`src/rtl/alu_defs.sv`:
```
// Shared ALU definitions: divider FSM state encoding and default datapath width.
package alu_defs;

   localparam int DEF_WIDTH = 8;
   localparam int DEF_CNT_W = 4;

   // DIVZ is a one-cycle hold so a zero divisor reports done one edge after start.
   typedef enum logic [1:0] {
      IDLE = 2'd0,
      RUN  = 2'd1,
      DONE = 2'd2,
      DIVZ = 2'd3
   } state_t;

endpackage

```
`src/rtl/sub_step.sv`:
```
// Combinational trial subtractor with borrow out; subtract counterpart of the ALU adder.
module sub_step #(
   parameter int W = 9
) (
   input  logic [W-1:0] minuend_i,
   input  logic [W-1:0] subtrahend_i,
   output logic [W-1:0] diff_o,
   output logic         borrow_o
);

   assign {borrow_o, diff_o} = {1'b0, minuend_i} - {1'b0, subtrahend_i};

endmodule

```
`src/rtl/seq_divider.sv`:
```
// Iterative unsigned restoring divider: one quotient bit per clock, start/busy/done handshake.
module seq_divider
   import alu_defs::*;
#(
   parameter int WIDTH = DEF_WIDTH,
   parameter int CNT_W = DEF_CNT_W
) (
   input  logic             clk_i,
   input  logic             rst_ni,
   input  logic             start_i,
   input  logic [WIDTH-1:0] dividend_i,
   input  logic [WIDTH-1:0] divisor_i,
   output logic             busy_o,
   output logic             done_o,
   output logic [WIDTH-1:0] quotient_o,
   output logic [WIDTH-1:0] remainder_o,
   output logic             dz_o
);

   if (WIDTH < 2 || (1 << CNT_W) <= WIDTH) begin : g_bad_param
      $error("seq_divider: need WIDTH >= 2 and 2**CNT_W > WIDTH");
   end

   localparam logic [CNT_W-1:0] LAST = CNT_W'(WIDTH - 1);

   state_t             r_state;
   state_t             w_state_nxt;
   logic [WIDTH-1:0]   r_rem;
   logic [WIDTH-1:0]   r_quo;
   logic [WIDTH-1:0]   r_dvs;
   logic [CNT_W-1:0]   r_cnt;
   logic               r_dz;

   logic               w_accept;
   logic               w_busy;
   logic               w_done;
   logic [WIDTH:0]     w_shift;
   logic [WIDTH:0]     w_diff;
   logic               w_borrow;
   logic               w_unused;

   // r_quo doubles as the dividend shift register: dividend bits leave at the MSB
   // while quotient bits enter at the LSB.
   assign w_shift = {r_rem, r_quo[WIDTH-1]};

   sub_step #(.W(WIDTH + 1)) u_step (
      .minuend_i    (w_shift),
      .subtrahend_i ({1'b0, r_dvs}),
      .diff_o       (w_diff),
      .borrow_o     (w_borrow)
   );

   // A kept difference is below the divisor, so its top bit is always zero.
   assign w_unused = w_diff[WIDTH];

   always_ff @(posedge clk_i or negedge rst_ni) begin
      if (!rst_ni) r_state <= IDLE;
      else         r_state <= w_state_nxt;
   end

   always_comb begin
      w_state_nxt = r_state;
      w_accept    = 1'b0;
      w_busy      = 1'b0;
      w_done      = 1'b0;
      case (r_state)
         IDLE, DONE: begin
            w_done = (r_state == DONE);
            if (start_i) begin
               w_accept    = 1'b1;
               w_state_nxt = (divisor_i == '0) ? DIVZ : RUN;
            end
         end
         RUN: begin
            w_busy = 1'b1;
            if (r_cnt == LAST) w_state_nxt = DONE;
         end
         DIVZ:    w_state_nxt = DONE;
         default: w_state_nxt = IDLE;
      endcase
   end

   always_ff @(posedge clk_i or negedge rst_ni) begin
      if (!rst_ni) begin
         r_rem <= '0;
         r_quo <= '0;
         r_dvs <= '0;
         r_cnt <= '0;
         r_dz  <= 1'b0;
      end else if (w_accept) begin
         r_dvs <= divisor_i;
         r_cnt <= '0;
         r_dz  <= 1'b0;
         if (divisor_i == '0) begin
            r_quo <= '1;
            r_rem <= dividend_i;
         end else begin
            r_quo <= dividend_i;
            r_rem <= '0;
         end
      end else if (r_state == RUN) begin
         // Restore on borrow: keep the shifted value instead of the difference.
         r_rem <= w_borrow ? w_shift[WIDTH-1:0] : w_diff[WIDTH-1:0];
         r_quo <= {r_quo[WIDTH-2:0], ~w_borrow};
         r_cnt <= r_cnt + 1'b1;
      end else if (r_state == DIVZ) begin
         r_dz <= 1'b1;
      end
   end

   assign busy_o      = w_busy;
   assign done_o      = w_done;
   assign quotient_o  = r_quo;
   assign remainder_o = r_rem;
   assign dz_o        = r_dz;

endmodule
```
`config.mk`:
```
export PLATFORM = ihp-sg13g2
export DESIGN_NAME = seq_divider
export DESIGN_NICKNAME = d
export VERILOG_FILES = /design/src/rtl/alu_defs.sv /design/src/rtl/sub_step.sv /design/src/rtl/seq_divider.sv
export SDC_FILE = /design/constraint.sdc
export NUM_CORES = 1
export LEC_CHECK = 0
export BUFFER_PORTS_ARGS = -buffer_cell sg13g2_buf_2
export CORE_ASPECT_RATIO = 0.5
export CORE_MARGIN = 35
export CORE_UTILIZATION = 35
export DETAILED_ROUTE_END_ITERATION = 10
export MAX_ROUTING_LAYER = Metal4
export PLACE_DENSITY = 0.54
export SYNTH_ARGS = -nofsm -noshare
export SYNTH_HDL_FRONTEND = slang
export SYNTH_SLANG_ARGS = --single-unit
```
`constraint.sdc`:
```
create_clock -name clk_i -period 2.1 [get_ports clk_i]
set_input_delay 0.21 -clock clk_i [delete_from_list [all_inputs] [get_ports clk_i]]
set_output_delay 0.21 -clock clk_i [all_outputs]
set_load 0.02 [all_outputs]
```
### Word-level counts from Yosys, hierarchy flattened

Index checks and enable logic that the tools add are counted.

| operators by class | value |
|---|---|
| magnitude comparators | 0 |
| multipliers | 0 |
| divide/modulo/power cells | 0 |
| shifts and indexed selects | 0 |
| add/sub/neg operators | 2 |
| reductions and logical operators | 7 |
| eq/ne operators | 7 |
| bitwise logic cells | 1 |
| mux-type cells | 20 |

Operators by type and width:

| cell | number |
|---|---|
| $mux 8 | 7 |
| $sub 9x8->10 | 1 |
| $logic_not 8->1 | 1 |
| $mux 4 | 2 |
| $mux 1 | 7 |
| $mux 2 | 3 |
| $ne 2x2->1 const B | 3 |
| $pmux 2 s3 | 1 |
| $add 4x1->4 const B | 1 |
| $eq 2x2->1 const B | 2 |
| $eq 4x3->1 const B | 1 |
| $reduce_and 2->1 | 2 |
| $reduce_bool 2->1 | 2 |
| $eq 2x1->1 const B | 1 |
| $logic_not 2->1 | 1 |
| $reduce_or 2->1 | 1 |
| $not 1->1 | 1 |

| word-level totals | value |
|---|---|
| memory bits (writable) | 0 |
| memory bits (read-only) | 0 |
| register bits after elaboration | 31 |
| memories | 0 |
| bits of input ports | 19 |
| bits in latches | 0 |

### Longest topological paths before layout

Gate-level depths: netlist of run 1.

| depth | value |
|---|---|
| depth after elaboration | 5 |
| mapped depth | 8 |

### Cells and area by module

Synthesis of run 1 repeated with hierarchy kept, for this count alone.

| second synthesis, totals | value |
|---|---|
| cell total of the unflattened synthesis | 229 |
| area total of the unflattened synthesis | 3708.3 um^2 |

Modules (own cells, without submodules):

| module | cells each | area each (um^2) | sequential area each (um^2) | times used |
|---|---|---|---|---|
| seq_divider | 164 | 3051.4 | 1518.7 | 1 |
| sub_step | 65 | 656.8 | 0.0 | 1 |

### Worst setup path after synthesis of run 1

No wires, ideal clock.

| timing path | value |
|---|---|
| kind | reg-to-reg |
| from | reg r_quo[7] (netlist: quotient_o[7]) |
| to | reg r_rem[0] (netlist: remainder_o[0]) |
| clock period less this slack | 1.443 ns |
| data arrival time | 1.304 ns |
| buffers on the path | 1 |
| slack | 0.657 ns |
| library setup time | 0.139 ns |
| cell stages (with the launch flop) | 9 |
| cells stage by stage | dfrbpq_1 > nand2b_1 > a221oi_1 > or3_2 > a21o_1 > and4_1 > buf_2 > a21oi_1 > nor4_1 |

| on the way | value |
|---|---|
| word-level cells in the longest chain between the ends | 4 |

RTL lines:

| element | line | RTL |
|---|---|---|
| start: declaration | seq_divider.sv:29 | `logic [WIDTH-1:0] r_quo;` |
| start signal: assignment | seq_divider.sv:98 | `r_quo <= dividend_i;` |
| start signal: assignment | seq_divider.sv:104 | `r_quo <= {r_quo[WIDTH-2:0], ~w_borrow};` |
| $sub 9x8->10 | sub_step.sv:11 | `assign {borrow_o, diff_o} = {1'b0, minuend_i} - {1'b0, subtrahend_i};` |
| $mux 8 (*) | seq_divider.sv:103 | `r_rem <= w_borrow ? w_shift[WIDTH-1:0] : w_diff[WIDTH-1:0];` |
| $mux 8 (*) | seq_divider.sv:101 | `end else if (r_state == RUN) begin` |
| $mux 8 (*) | seq_divider.sv:90 | `end else if (w_accept) begin` |
| end signal: assignment | seq_divider.sv:96 | `r_rem <= dividend_i;` |
| end signal: assignment | seq_divider.sv:103 |  |
| end: declaration | seq_divider.sv:28 | `logic [WIDTH-1:0] r_rem;` |

Every way passes the cells marked *; elsewhere a longest branch is shown, timed or not. The select of a mux whose other input is x is not followed.
A chain may end at the register's enable or synchronous reset.

### Final worst setup path of run 1

| timing path | value |
|---|---|
| from | reg r_quo[7] (netlist: quotient_o[7]) |
| to | reg r_rem[1] (netlist: remainder_o[1]) |

| on the way | value |
|---|---|
| word-level cells in the longest chain between the ends | 4 |

RTL lines:

| element | line |
|---|---|
| $sub 9x8->10 | sub_step.sv:11 |
| $mux 8 | seq_divider.sv:103 |
| $mux 8 | seq_divider.sv:101 |
| $mux 8 | seq_divider.sv:90 |

No other way between the ends. The select of a mux whose other input is x is not followed.

==> results.md, run 1 <==
- The final hold violation count is 0.
- The worst hold path belongs to the class input pin to register.
- The via total after detailed routing is between 2k and 2.5k.
- Once detail routing completed, the nets flagged for antenna violations numbered 0.
- The worst-path cell with the longest stage delay is sg13g2_nand4_1.
- For this block, the routed nets add up to 9180 um of wire.
- The static power due to leakage is 366 nW.
- The total of warnings raised by yosys is 1.
- The maximum buffer depth of the clock tree is 2.
- In this run the critical register-to-register path is launched from quotient_o[7]$_DFFE_PN0P_.
- The wire length per cell is 29.6 um.
- Between clock sinks in the finished design, the worst skew comes to 3.60 ps.
- The post-detailed-placement cell area is 0.00399 mm^2.
- Setup repair after global routing left no endpoint under its margin.
- The clock net in this run drives a total of 31 sinks.
- Synthesis produced a netlist with a net count of 276.
- The routed design uses 241 um of Metal4 wire.
- The initial antenna violation count is 0.
- Traced cell by cell, the critical path runs through nand2b_1 > a221oi_1 > or3_2 > a21o_1 > nand4_1 > o21ai_1 > nand4_1.
- After global routing the overflow that remains totals 0.
- The time the worst path needs with I/O delays and setup is 1810 ps.
- The largest stage delay on the critical path is 410 ps.
- VDD sags by at most 8.76 mV.
- 0 antenna diodes ended up in the layout.
- The HPWL after detailed placement is around 7400 um.
- The number of distinct library cells after synthesis is 26.
- The highest signal layer in the routed design is Metal4.
- The critical path is of the register to register type.
- The worst pin sits at a relative slew slack of 0.813.
- The most numerous cell on the critical path is sg13g2_nand4_1.
- The cell depth of the worst hold path is 2.
- The flow inserted 0 tap cells.
- STA classifies the critical path endpoint as a register.
- The initial utilization of the core area, before any placement, comes to 0.370.
- The accumulated negative setup slack is 0 ps.
- The average cell area after synthesis is 14.0 um^2.
- The worst hold-check slack is 200 ps.
- The type of origin of the critical path is a register.
- The number of setup buffers added after CTS is 0.
- The total Metal3 wirelength after detailed routing is roughly 4300 um.
- The post-synthesis sequential area ratio is 0.421.
- The peak fanout along the critical path is 7.
- The first TritonRoute pass finished after 4 iterations.
- The number of DRC violations after detailed routing is 0.
- The highest attainable clock frequency is around 550 MHz.
- The routability congestion estimate from global placement is 0.608.
- The ratio of total power to cell area is 801 mW/mm^2.
- After clock tree synthesis, the repair step resized 0 gates.
- Relative to the synthesized area, the layout overhead comes to 16.5%.
- Dividing the final minimum period by the clock period gives 0.861.
- The post-layout instance area is ~0.0042 mm^2.
- The number of buffers and inverters on the critical path is 0.
- Summing every instance area after synthesis gives approximately 0.0036 mm^2.
- The total CTS buffers is 9.
- The pin count of the biggest net entering global routing is 9.
- CTS placed an instance of sg13g2_buf_8 at the clock tree root.
- The number of vias per cell is 6.58.
- The die is 142 um tall.
- The clock-pin slew of the registers on the worst-case setup and hold paths is 30 ps.
- The first global-routing pass estimated between 10000 and 15000 um of wire.
- In the synthesized netlist, the number of instances is 257.
- The worst hold path begins at start_i.
- After floorplanning, the core was divided into 18 placement rows.
- The CTS tree is done.
- The count of input and output buffers is 37.
- The sink of the worst hold path is dz_o$_DFFE_PN0P_.
- The number of max-fanout violations in the final report is 0.
- Measured along the x axis, the die boundary spans ~210 um.
- The total of endpoints with negative setup slack in the final report is 0.
- The placeable core region is 0.00977 mm^2.
- The floorplan die area is between 0.03 and 0.04 mm^2.
- The via count of the first global-routing pass is around 2.1k.
- The endpoint identified for the worst register-to-register timing path is remainder_o[1]$_DFFE_PN0P_.
- The post-route Metal2 wirelength is 4680 um.
- The number of levels the H-tree was split into is 3.
- The data arrival time at the worst-slack endpoint is 1840 ps.
- Max-cap violations in this run came to 0.
- The slack of the worst reg-to-reg path is 290 ps.
- The actual slew at the worst max-slew pin is 468 ps.
- The final net count is 330.
- The layout cell share with drive strength beyond 1 is 0.158.
- The top-level port count is 38.
- The number of synthesized register bits is 31.
- The cell family contributing the most delay on the critical path is simple AND/OR/NAND/NOR gates.
- The total global routing track utilization is 0.0568.
- The required time of the worst setup path is 2130 ps.
- The number of cell instances on the worst register-to-register path is 7.
- The final count of pins violating max slew came to 0.
- The clock insertion delay at the later pin of the skew report is 170 ps.
- For this design, the CTS-stage hold fixing added 0 buffers.
- The flow ran to the end, and the final reports show no timing, DRC or antenna violations.
- The first routing iteration left 120 violations.
-- layout by cell type, fill, tap and decap left out, drive strengths merged, types with 13 or more instances in the layout --
cell,n
o21ai,31
inv,15
nand2,30
nor3,13
nor4,14
buf,62
dfrbpq,31
nor2,23
a21oi,14
-- kinds of logic after synthesis --
logic type / synth area share
AO/OA/AOI/OAI: 0.178
multiplexers: 0.0201
AND/OR/NAND/NOR: 0.307
flip-flops: 0.421
XOR/XNOR: 0.0322
buffers and inverters: 0.0417
-- cell type report --
| cell class | instances | area, um^2 |
|---|---|---|
| clock buffer | 9 | 212 |
| clock inverter | 1 | 5.44 |
| fill | 614 | 5560 |
| inverter | 14 | 76.2 |
| multi-input combinational | 202 | 1940 |
| sequential | 31 | 1520 |
| timing repair buffer | 53 | 452 |
-- power breakdown --
part           switching [W]  internal (W)
clock network       0.000175      0.000315
logic               0.000899      0.000588
registers           0.000199       0.00119
total                0.00127       0.00209
-- flip-flops by register name (all words and copies together) (netlist names) --
register and cells:
remainder_o 8, r_state 2, r_dvs 8, dz_o 1, r_cnt 4, quotient_o 8
-- how the worst max path moves through the flow --
stage	startpoint	end	slack, ps	cells after the start
finish	quotient_o[7]$_DFFE_PN0P_	remainder_o[1]$_DFFE_PN0P_	290	7
global route	quotient_o[7]$_DFFE_PN0P_	remainder_o[1]$_DFFE_PN0P_	90	7
CTS	quotient_o[7]$_DFFE_PN0P_	remainder_o[1]$_DFFE_PN0P_	320	7
detailed placement	quotient_o[7]$_DFFE_PN0P_	remainder_o[1]$_DFFE_PN0P_	340	7
global placement	quotient_o[7]$_DFFE_PN0P_	remainder_o[2]$_DFFE_PN0P_	440	7
floorplan	quotient_o[7]$_DFFE_PN0P_	remainder_o[0]$_DFFE_PN0P_	660	8
-- metal layers --
metal,vias up,GRT usage
Metal1,1050,-
Metal2,937,0.0979
Metal3,53,0.0685
Metal4,0,0.000581
Metal5,-,-
-- worst reg2reg max path: cells and delay by family, from the launching register on --
family | cells | stage delay, ps
AOI/OAI and AO/OA | 3 | 610
DFF | 1 | 220
and+or+nand+nor | 4 | 850
-- synth_stat cells --
master / number / share of area
sg13g2_xnor2_1: 4 / 0.016
sg13g2_buf_1: 9 / 0.018
sg13g2_xor2_1: 4 / 0.016
sg13g2_nand2b_1: 11 / 0.028
sg13g2_a21o_1: 4 / 0.014
sg13g2_nor4_1: 13 / 0.039
sg13g2_or2_1: 1 / 0.0025
sg13g2_or3_2: 1 / 0.0040
sg13g2_a221oi_1: 6 / 0.024
sg13g2_nor4_2: 1 / 0.0060
sg13g2_dfrbpq_1: 31 / 0.42
sg13g2_nor2_1: 23 / 0.046
sg13g2_buf_2: 1 / 0.0025
sg13g2_and4_1: 1 / 0.0040
sg13g2_nand4_1: 6 / 0.018
sg13g2_nor2b_1: 11 / 0.028
sg13g2_inv_1: 14 / 0.021
sg13g2_nor3_1: 13 / 0.033
sg13g2_a22oi_1: 9 / 0.027
sg13g2_nand2_1: 30 / 0.060
sg13g2_and2_1: 4 / 0.010
sg13g2_mux2_1: 4 / 0.020
sg13g2_or2_2: 1 / 0.0030
sg13g2_o21ai_1: 31 / 0.078
sg13g2_nand3_1: 10 / 0.025
sg13g2_a21oi_1: 14 / 0.035
-- stage by stage --
stage	utilization	total power (W)	cells	setup slack (ps)
2_1_floorplan	-	0.00241	257	657
3_3_place_gp	0.408	0.00287	300	437
3_5_place_dp	0.408	0.00289	300	340
4_1_cts	0.431	0.00339	310	319
5_1_grt	0.431	0.00361	310	90.1
6_report	0.431	0.00337	310	292
Power figures use the tool's default switching activity.
==> run 2: changes to the inputs <==
Settings changed: ABC_AREA set to 1, PLACE_DENSITY 0.54 to 0.55, SLEW_MARGIN set to 20.
==> run 2 against run 1 <==
Net effect:
- flip-flop and latch count unchanged
- register-to-register slack better by 110 ps
- cell count fell by 12%
- core utilization is 0.66 points lower
- critical path type unchanged
==> results.md, run 2 <==
- The number of distinct library cells after synthesis is 23 (was 26).
- The highest attainable clock frequency is 588 MHz (was 553 MHz).
- The number of cell instances on the worst register-to-register path came to 17 (was 7).
- The number of vias per cell is 5.66 (was 6.58).
- The floorplan die area is 0.0282 mm^2 (was 0.0303 mm^2).
- The type of the setup path with the least slack was register to register (unchanged).
- The accumulated negative setup slack is 0 ps (unchanged).
- The post-route Metal2 wirelength is 3720 um (was 4680 um).
- The initial antenna violation count is 0 (unchanged).
- The post-synthesis instance area is 0.00318 mm^2 (was 0.00361 mm^2).
- The total of cells resized after clock tree synthesis came to 0 (unchanged).
- The type of origin of the critical path is a register (unchanged).
- The number of max-fanout violations in the final report is 0 (unchanged).
- The via count of the first global-routing pass is 1657 (was 2102).
- The CTS tree is done (unchanged).
- The sum of overflow across all layers after global routing is 0 (unchanged).
- The total of warnings raised by yosys is 1 (unchanged).
- The most common library cell in the layout ignoring fill and taps is sg13g2_buf_2 (unchanged).
- The number of setup buffers added after CTS came to 0 (unchanged).
- The wire length per cell is 25.7 um (was 29.6 um).
- The capture instance of the worst register-to-register path is remainder_o[2]$_DFFE_PN0P_ (was remainder_o[1]$_DFFE_PN0P_).
- The clock insertion delay at the later pin of the skew report is 230 ps (was 170 ps).
- The data arrival time at the worst-slack endpoint was 1810 ps (was 1840 ps).
- The tap cell instance count is 0 (unchanged).
- Result of the run: completed (unchanged).
- Commonest cells after routing, fill and taps aside: sg13g2_buf_2, sg13g2_dfrbpq_1, sg13g2_nand2_1 (was sg13g2_buf_2, sg13g2_o21ai_1, sg13g2_dfrbpq_1).
- The wire length on Metal4 is 53 um (was 241 um).
- The dominant register cell in the synthesized netlist is sg13g2_dfrbpq_1 (unchanged).
- The average cell area after synthesis is 14.6 um^2 (was 14.0 um^2).
- The total CTS buffers came to 9 (unchanged).
- The horizontal die dimension is 205 um (was 214 um).
- The clock skew is 4.60 ps (was 3.60 ps).
- The start point of the critical path is remainder_o[0]$_DFFE_PN0P_ (was quotient_o[7]$_DFFE_PN0P_).
- The number of levels the H-tree was split into is 3 (unchanged).
- The final critical-path share of the clock period was 0.809 (was 0.861).
- The final hold violation count is 0 (unchanged).
- The top-level port count is 38 (unchanged).
- The estimated wirelength of the detail-placed design is 5780 um (was 7400 um).
- The area added between synthesis and finish is 15.0% (was 16.5%).
- The total wirelength of the detailed-routed design is 7000 um (was 9180 um).
- The placement row count is 17 (was 18).
- The root buffer cell is sg13g2_buf_4 (was sg13g2_buf_8).
- Setup repair after global routing missed its margin: false (unchanged).
- The number of DRC violations after detailed routing is 0 (unchanged).
- The clock-pin slew of the registers on the worst-case setup and hold paths is 40 ps (was 30 ps).
- The required time of the worst setup path is 2210 ps (was 2130 ps).
- The number of buffers and inverters on the critical path is 2 (was 0).
- The number of synthesized register bits is 31 (unchanged).
- The number of clock sinks was 31 (unchanged).
- The starting density of the core came to 0.369 (was 0.370).
- The number of optimization iterations in the first detailed-route pass is 4 (unchanged).
- The worst setup path endpoint is remainder_o[2]$_DFFE_PN0P_ (was remainder_o[1]$_DFFE_PN0P_).
- The time the worst path needs with I/O delays and setup is 1700 ps (was 1810 ps).
- The path category of the worst min-delay check was input pin to register (unchanged).
- The worst-path cell with the longest stage delay is sg13g2_dfrbpq_1 (was sg13g2_nand4_1).
- The maximum buffer depth of the clock tree is 2 (unchanged).
- The routability congestion estimate from global placement is 0.594 (was 0.608).
- The cell count after synthesis came to 218 (was 257).
- The number of hold buffers added after CTS is 0 (unchanged).
- The layout cell share with drive strength beyond 1 is 0.235 (was 0.158).
- The pin count of the biggest net entering global routing came to 9 (unchanged).
- The total of endpoints with negative setup slack in the final report is 0 (unchanged).
- The die boundary height is 137 um (was 142 um).
- The actual slew at the worst max-slew pin is 241 ps (was 468 ps).
- The cell count along the critical path was 17 (was 7).
- The origin of the critical flop-to-flop path is remainder_o[0]$_DFFE_PN0P_ (was quotient_o[7]$_DFFE_PN0P_).
- The total Metal3 wirelength after detailed routing was 3230 um (was 4260 um).
- The portion of synthesized cell area occupied by the leading cell type came to 0.477 (was 0.421).
- The peak fanout along the critical path is 7 (unchanged).
- The global-route wire length before repair is 10700 um (was 14000 um).
- The library cell occupying the most area in the post-synthesis netlist was sg13g2_dfrbpq_1 (unchanged).
- The critical path endpoint category is a register (unchanged).
- The total global routing track utilization was 0.0466 (was 0.0568).
- The iteration-0 DRC count of the detailed router is 50 (was 120).
- The count of max-cap constraint violations is 0 (unchanged).
- The final count of pins violating max slew is 0 (unchanged).
- The most instantiated library cell after synthesis is sg13g2_dfrbpq_1.
- The total inserted antenna cells came to 0 (unchanged).
- The slack of the worst reg-to-reg path is 400 ps (was 290 ps).
- The largest stage delay on the critical path came to 250 ps (was 410 ps).
- The post-layout instance count excluding filler cells is 272 (was 310).
- The number of nets still failing antenna checks after routing is 0 (unchanged).
- Most common library cells after synthesis: sg13g2_dfrbpq_1, sg13g2_nand2_1, sg13g2_o21ai_1 (was sg13g2_dfrbpq_1, sg13g2_o21ai_1, sg13g2_nand2_1).
- Cell Chain, Critical Path: nor2_2 > o21ai_1 > nand2_1 > nand2_2 > nand2_2 > nand2_2 > nand2_2 > nand2_2 > nand2_2 > nand3_1 > nand3_1 > nand2_2 > buf_1 > inv_1 > nand2b_1 > nand3_1 > a21oi_1 (was nand2b_1 > a221oi_1 > or3_2 > a21o_1 > nand4_1 > o21ai_1 > nand4_1).
- The post-synthesis sequential area ratio came to 0.477 (was 0.421).
- The cell count after placement was 262 (was 300).
- The count of input and output buffers came to 37 (unchanged).
- The placeable core region was 0.00864 mm^2 (was 0.00977 mm^2).
- The worst relative slew slack is 0.904 (was 0.813).
- The via total after detailed routing is 1539 (was 2040).
- Largest cells by area after synthesis: sg13g2_dfrbpq_1, sg13g2_o21ai_1, sg13g2_a21oi_1, sg13g2_nand2_1, sg13g2_nor2_1 (was sg13g2_dfrbpq_1, sg13g2_o21ai_1, sg13g2_nand2_1, sg13g2_nor2_1, sg13g2_nor4_1).
- The most numerous cell on the critical path was sg13g2_nand2_2 (was sg13g2_nand4_1).
- The total nets after synthesis came to 237 (was 276).
- The cell family contributing the most delay on the critical path is simple AND/OR/NAND/NOR gates (unchanged).
- The final net count came to 292 (was 330).
==> run 2: per-layer routing <==
layer	GRT usage	vias to the layer above	part of all wire
Metal4	0	0	0.0076
Metal5	-	-	0
Metal2	0.0767	681	0.53
Metal1	-	847	-
Metal3	0.0599	11	0.46
==> run 2: cell families (layout without fill, tap and decap cells) <==
logic type,after synthesis,count (layout),share of synthesized area
muxes,2,2,0.0114
buffers and inverters,33,87,0.0764
AOI/OAI and AO/OA,53,53,0.156
DFF,31,31,0.477
xor gates and xnor gates,10,10,0.0456
and+or+nand+nor,89,89,0.234
==> run 2: layout make-up <==
class	instances	area, um^2
inverters	27	154
clock buffers	9	131
multi-input cells	154	1420
clock inverters	1	5.44
flip-flops and latches	31	1520
repair buffers	50	430
fillers	559	4980
==> run 2: per-stage QoR <==
step	instance area, um^2	util	hold WS, ps	setup slack [ps]
after floorplan	3180	-	270	737
after CTS	3660	0.424	146	402
after global routing	3660	0.424	137	211
after detailed placement	3530	0.408	291	402
final	3660	0.424	154	401
after global placement	3530	0.408	286	492
==> run 2: worst min-delay path, delay by kind of cell <==
kind            cells  cell delay, ps
compound gates      1              40
buf+inv             1              60
simple gates        1              40
==> run 2: how the worst min path moves through the flow <==
stage	endpoint	startpoint	cells after the start
after floorplan	r_cnt[1]$_DFFE_PN0P_	r_cnt[1]$_DFFE_PN0P_	2
after global placement	r_cnt[1]$_DFFE_PN0P_	r_cnt[1]$_DFFE_PN0P_	2
after detailed placement	r_cnt[1]$_DFFE_PN0P_	r_cnt[1]$_DFFE_PN0P_	2
after CTS	r_dvs[3]$_DFFE_PN0P_	divisor_i[3]	3
after global routing	r_dvs[2]$_DFFE_PN0P_	divisor_i[2]	3
final	r_dvs[3]$_DFFE_PN0P_	divisor_i[3]	3
Power of run 2 is not shown: default switching activity piles up to over one toggle a cycle in this logic, so the estimate is an artifact.
==> run 3: changes to the inputs <==
Settings changed: PLACE_DENSITY 0.55 to 0.57.
Clock period 2.1 ns to 1.5 ns, I/O delays scaled along.
==> run 3 against run 2 <==
Net effect:
- die area stayed put
- maximum frequency up 16%
- final area grew 5.1%
- clock skew barely moved
- critical path depth is the same
- flip-flop and latch count is the same
- highest routed layer unchanged
==> results.md, run 3 (same netlist as run 2, synthesis figures left out) <==
- The die boundary height is 137 um (unchanged).
- The sum of overflow across all layers after global routing was 0 (unchanged).
- The number of DRC violations after detailed routing was 0 (unchanged).
- The layout cell share with drive strength beyond 1 is 0.277 (was 0.235).
- The area added between synthesis and finish is 20.9% (was 15.0%).
- The clock skew is 5.05 ps (was 4.60 ps).
- The cell count after placement is 269 (was 262).
- The global-route wire length before repair is 10900 um (was 10700 um).
- The final net count is 309 (was 292).
- The total Metal3 wirelength after detailed routing is 3420 um (was 3230 um).
- The final core utilization came to 0.446 (was 0.424).
- The initial antenna violation count is 0 (unchanged).
- The total of endpoints with negative setup slack in the final report came to 0 (unchanged).
- The pin count of the biggest net entering global routing is 9 (unchanged).
- The floorplan die area is 0.0282 mm^2 (unchanged).
- The final critical-path share of the clock period is 0.975 (was 0.809).
- The setup slack after placement was -10.4 ps (was 402 ps).
- The via total after detailed routing is 1646 (was 1539).
- Result of the run: completed (unchanged).
- The wire length per cell is 25.1 um (was 25.7 um).
- The highest attainable clock frequency is 684 MHz (was 588 MHz).
- The total CTS buffers is 9 (unchanged).
- The post-layout instance count excluding filler cells was 289 (was 272).
- The total global routing track utilization is 0.0476 (was 0.0466).
- The number of max-fanout violations in the final report is 0 (unchanged).
- The via count of the first global-routing pass came to 1681 (was 1657).
- Commonest cells after routing, fill and taps aside: sg13g2_buf_2, sg13g2_dfrbpq_1, sg13g2_nand2_1, sg13g2_o21ai_1, sg13g2_a21oi_1 (was sg13g2_buf_2, sg13g2_dfrbpq_1, sg13g2_nand2_1).
- The most common library cell in the layout ignoring fill and taps is sg13g2_buf_2 (unchanged).
- The number of hold buffers added after CTS is 0 (unchanged).
- The post-route worst setup slack was 38.0 ps (was 401 ps).
- The path category of the worst min-delay check was input pin to register (unchanged).
- The top-level port count is 38 (unchanged).
- The worst hold-check slack is 93.6 ps (was 154 ps).
- The peak fanout along the critical path is 5 (was 7).
- The total wirelength of the detailed-routed design was 7260 um (was 7000 um).
- The clock insertion delay at the later pin of the skew report was 220 ps (was 230 ps).
- The root buffer cell is sg13g2_buf_4 (unchanged).
- The maximum buffer depth of the clock tree was 2 (unchanged).
- The slack of the worst reg-to-reg path came to 40 ps (was 400 ps).
- The estimated wirelength of the detail-placed design is 5870 um (was 5780 um).
- The required time of the worst setup path was 1600 ps (was 2210 ps).
- The tap cell instance count came to 0 (unchanged).
- The number of optimization iterations in the first detailed-route pass was 4 (unchanged).
- The type of origin of the critical path is a register (unchanged).
- The iteration-0 DRC count of the detailed router was 61 (was 50).
- The actual slew at the worst max-slew pin is 208 ps (was 241 ps).
- The placement row count was 17 (unchanged).
- The number of nets still failing antenna checks after routing was 0 (unchanged).
- The total inserted antenna cells was 0 (unchanged).
- The clock-pin slew of the registers on the worst-case setup and hold paths is 40 ps (about the same).
- The starting density of the core is 0.369 (unchanged).
- The final hold violation count is 0 (unchanged).
- The count of input and output buffers is 37 (unchanged).
- Setup repair after global routing missed its margin: true (was false).
- The post-route Metal2 wirelength is 3640 um (was 3720 um).
- The CTS tree is done (unchanged).
- The routability congestion estimate from global placement came to 0.596 (was 0.594).
- The number of vias per cell is 5.70 (was 5.66).
- The placeable core region is 0.00864 mm^2 (unchanged).
- The critical path endpoint category was a register (unchanged).
- The horizontal die dimension is 205 um (unchanged).
- The count of max-cap constraint violations is 0 (unchanged).
- The number of levels the H-tree was split into is 3 (unchanged).
- The time the worst path needs with I/O delays and setup is 1460 ps (was 1700 ps).
- The wire length on Metal4 is 198 um (was 53 um).
- The number of clock sinks came to 31 (unchanged).
- The worst relative slew slack is 0.917 (was 0.904).
- The data arrival time at the worst-slack endpoint is 1560 ps (was 1810 ps).
- The type of the setup path with the least slack is register to register (unchanged).
- The final count of pins violating max slew came to 0 (unchanged).
run 3: cell types whose count changed in the layout (fill, tap and decap cells not counted), sizes merged:
cell / delta
buf: +17
run 3: timing repair:
action	4_1_cts	5_1_grt
pin swaps	0	8
setup buffers	2	8
cloned	0	0
endpoints found under the setup margin	3	15
resized for setup	0	14
run 3: layer usage:
layer | global-route usage | vias up | part of all wire
Metal3 | 0.0608 | 32 | 0.47
Metal2 | 0.0788 | 738 | 0.50
Metal5 | - | - | 0
Metal4 | 0 | 0 | 0.027
Metal1 | - | 876 | -
run 3: stage by stage:
| stage | cell area [um^2] | TNS (ps) |
|---|---|---|
| 2_1_floorplan | 3180 | 0 |
| 3_3_place_gp | 3590 | 0 |
| 3_5_place_dp | 3590 | -10.4 |
| 4_1_cts | 3740 | 0 |
| 5_1_grt | 3850 | -460 |
| 6_report | 3850 | 0 |
run 3: final cells by class:
| type | count | area (um^2) |
|---|---|---|
| clock inverter | 1 | 5.44 |
| multi-input combinational | 154 | 1430 |
| sequential | 31 | 1520 |
| inverter | 27 | 161 |
| timing repair buffer | 67 | 593 |
| fill | 567 | 4790 |
| clock buffer | 9 | 131 |
run 3: path summary, 6_finish.rpt:
check / from / to / cells past startpoint
max: r_dvs[0]$_DFFE_PN0P_ / remainder_o[4]$_DFFE_PN0P_ / 17
min: divisor_i[2] / r_dvs[2]$_DFFE_PN0P_ / 3
max reg2reg: r_dvs[0]$_DFFE_PN0P_ / remainder_o[4]$_DFFE_PN0P_ / 17
min reg2reg: dz_o$_DFFE_PN0P_ / dz_o$_DFFE_PN0P_ / 2
max in group asynchronous: rst_ni / remainder_o[3]$_DFFE_PN0P_ / 3
min in group asynchronous: rst_ni / quotient_o[6]$_DFFE_PN0P_ / 1
run 3: critical path, stage by stage, from the launching register on:
cell and delay, ps:
sg13g2_dfrbpq_2 200, sg13g2_inv_4 30, sg13g2_nor2_2 70, sg13g2_o21ai_1 80, sg13g2_nand2_1 50, sg13g2_nand2_2 60
sg13g2_nand2_2 50, sg13g2_nand2_2 60, sg13g2_nand2_2 40, sg13g2_nand2_2 60, sg13g2_nand2_2 40, sg13g2_nand3_1 100
sg13g2_nand3_1 70, sg13g2_nand2_2 90, sg13g2_buf_4 110, sg13g2_nand2_1 40, sg13g2_nand3_1 110, sg13g2_a21oi_1 80
Power of run 3 is left out for the same reason.
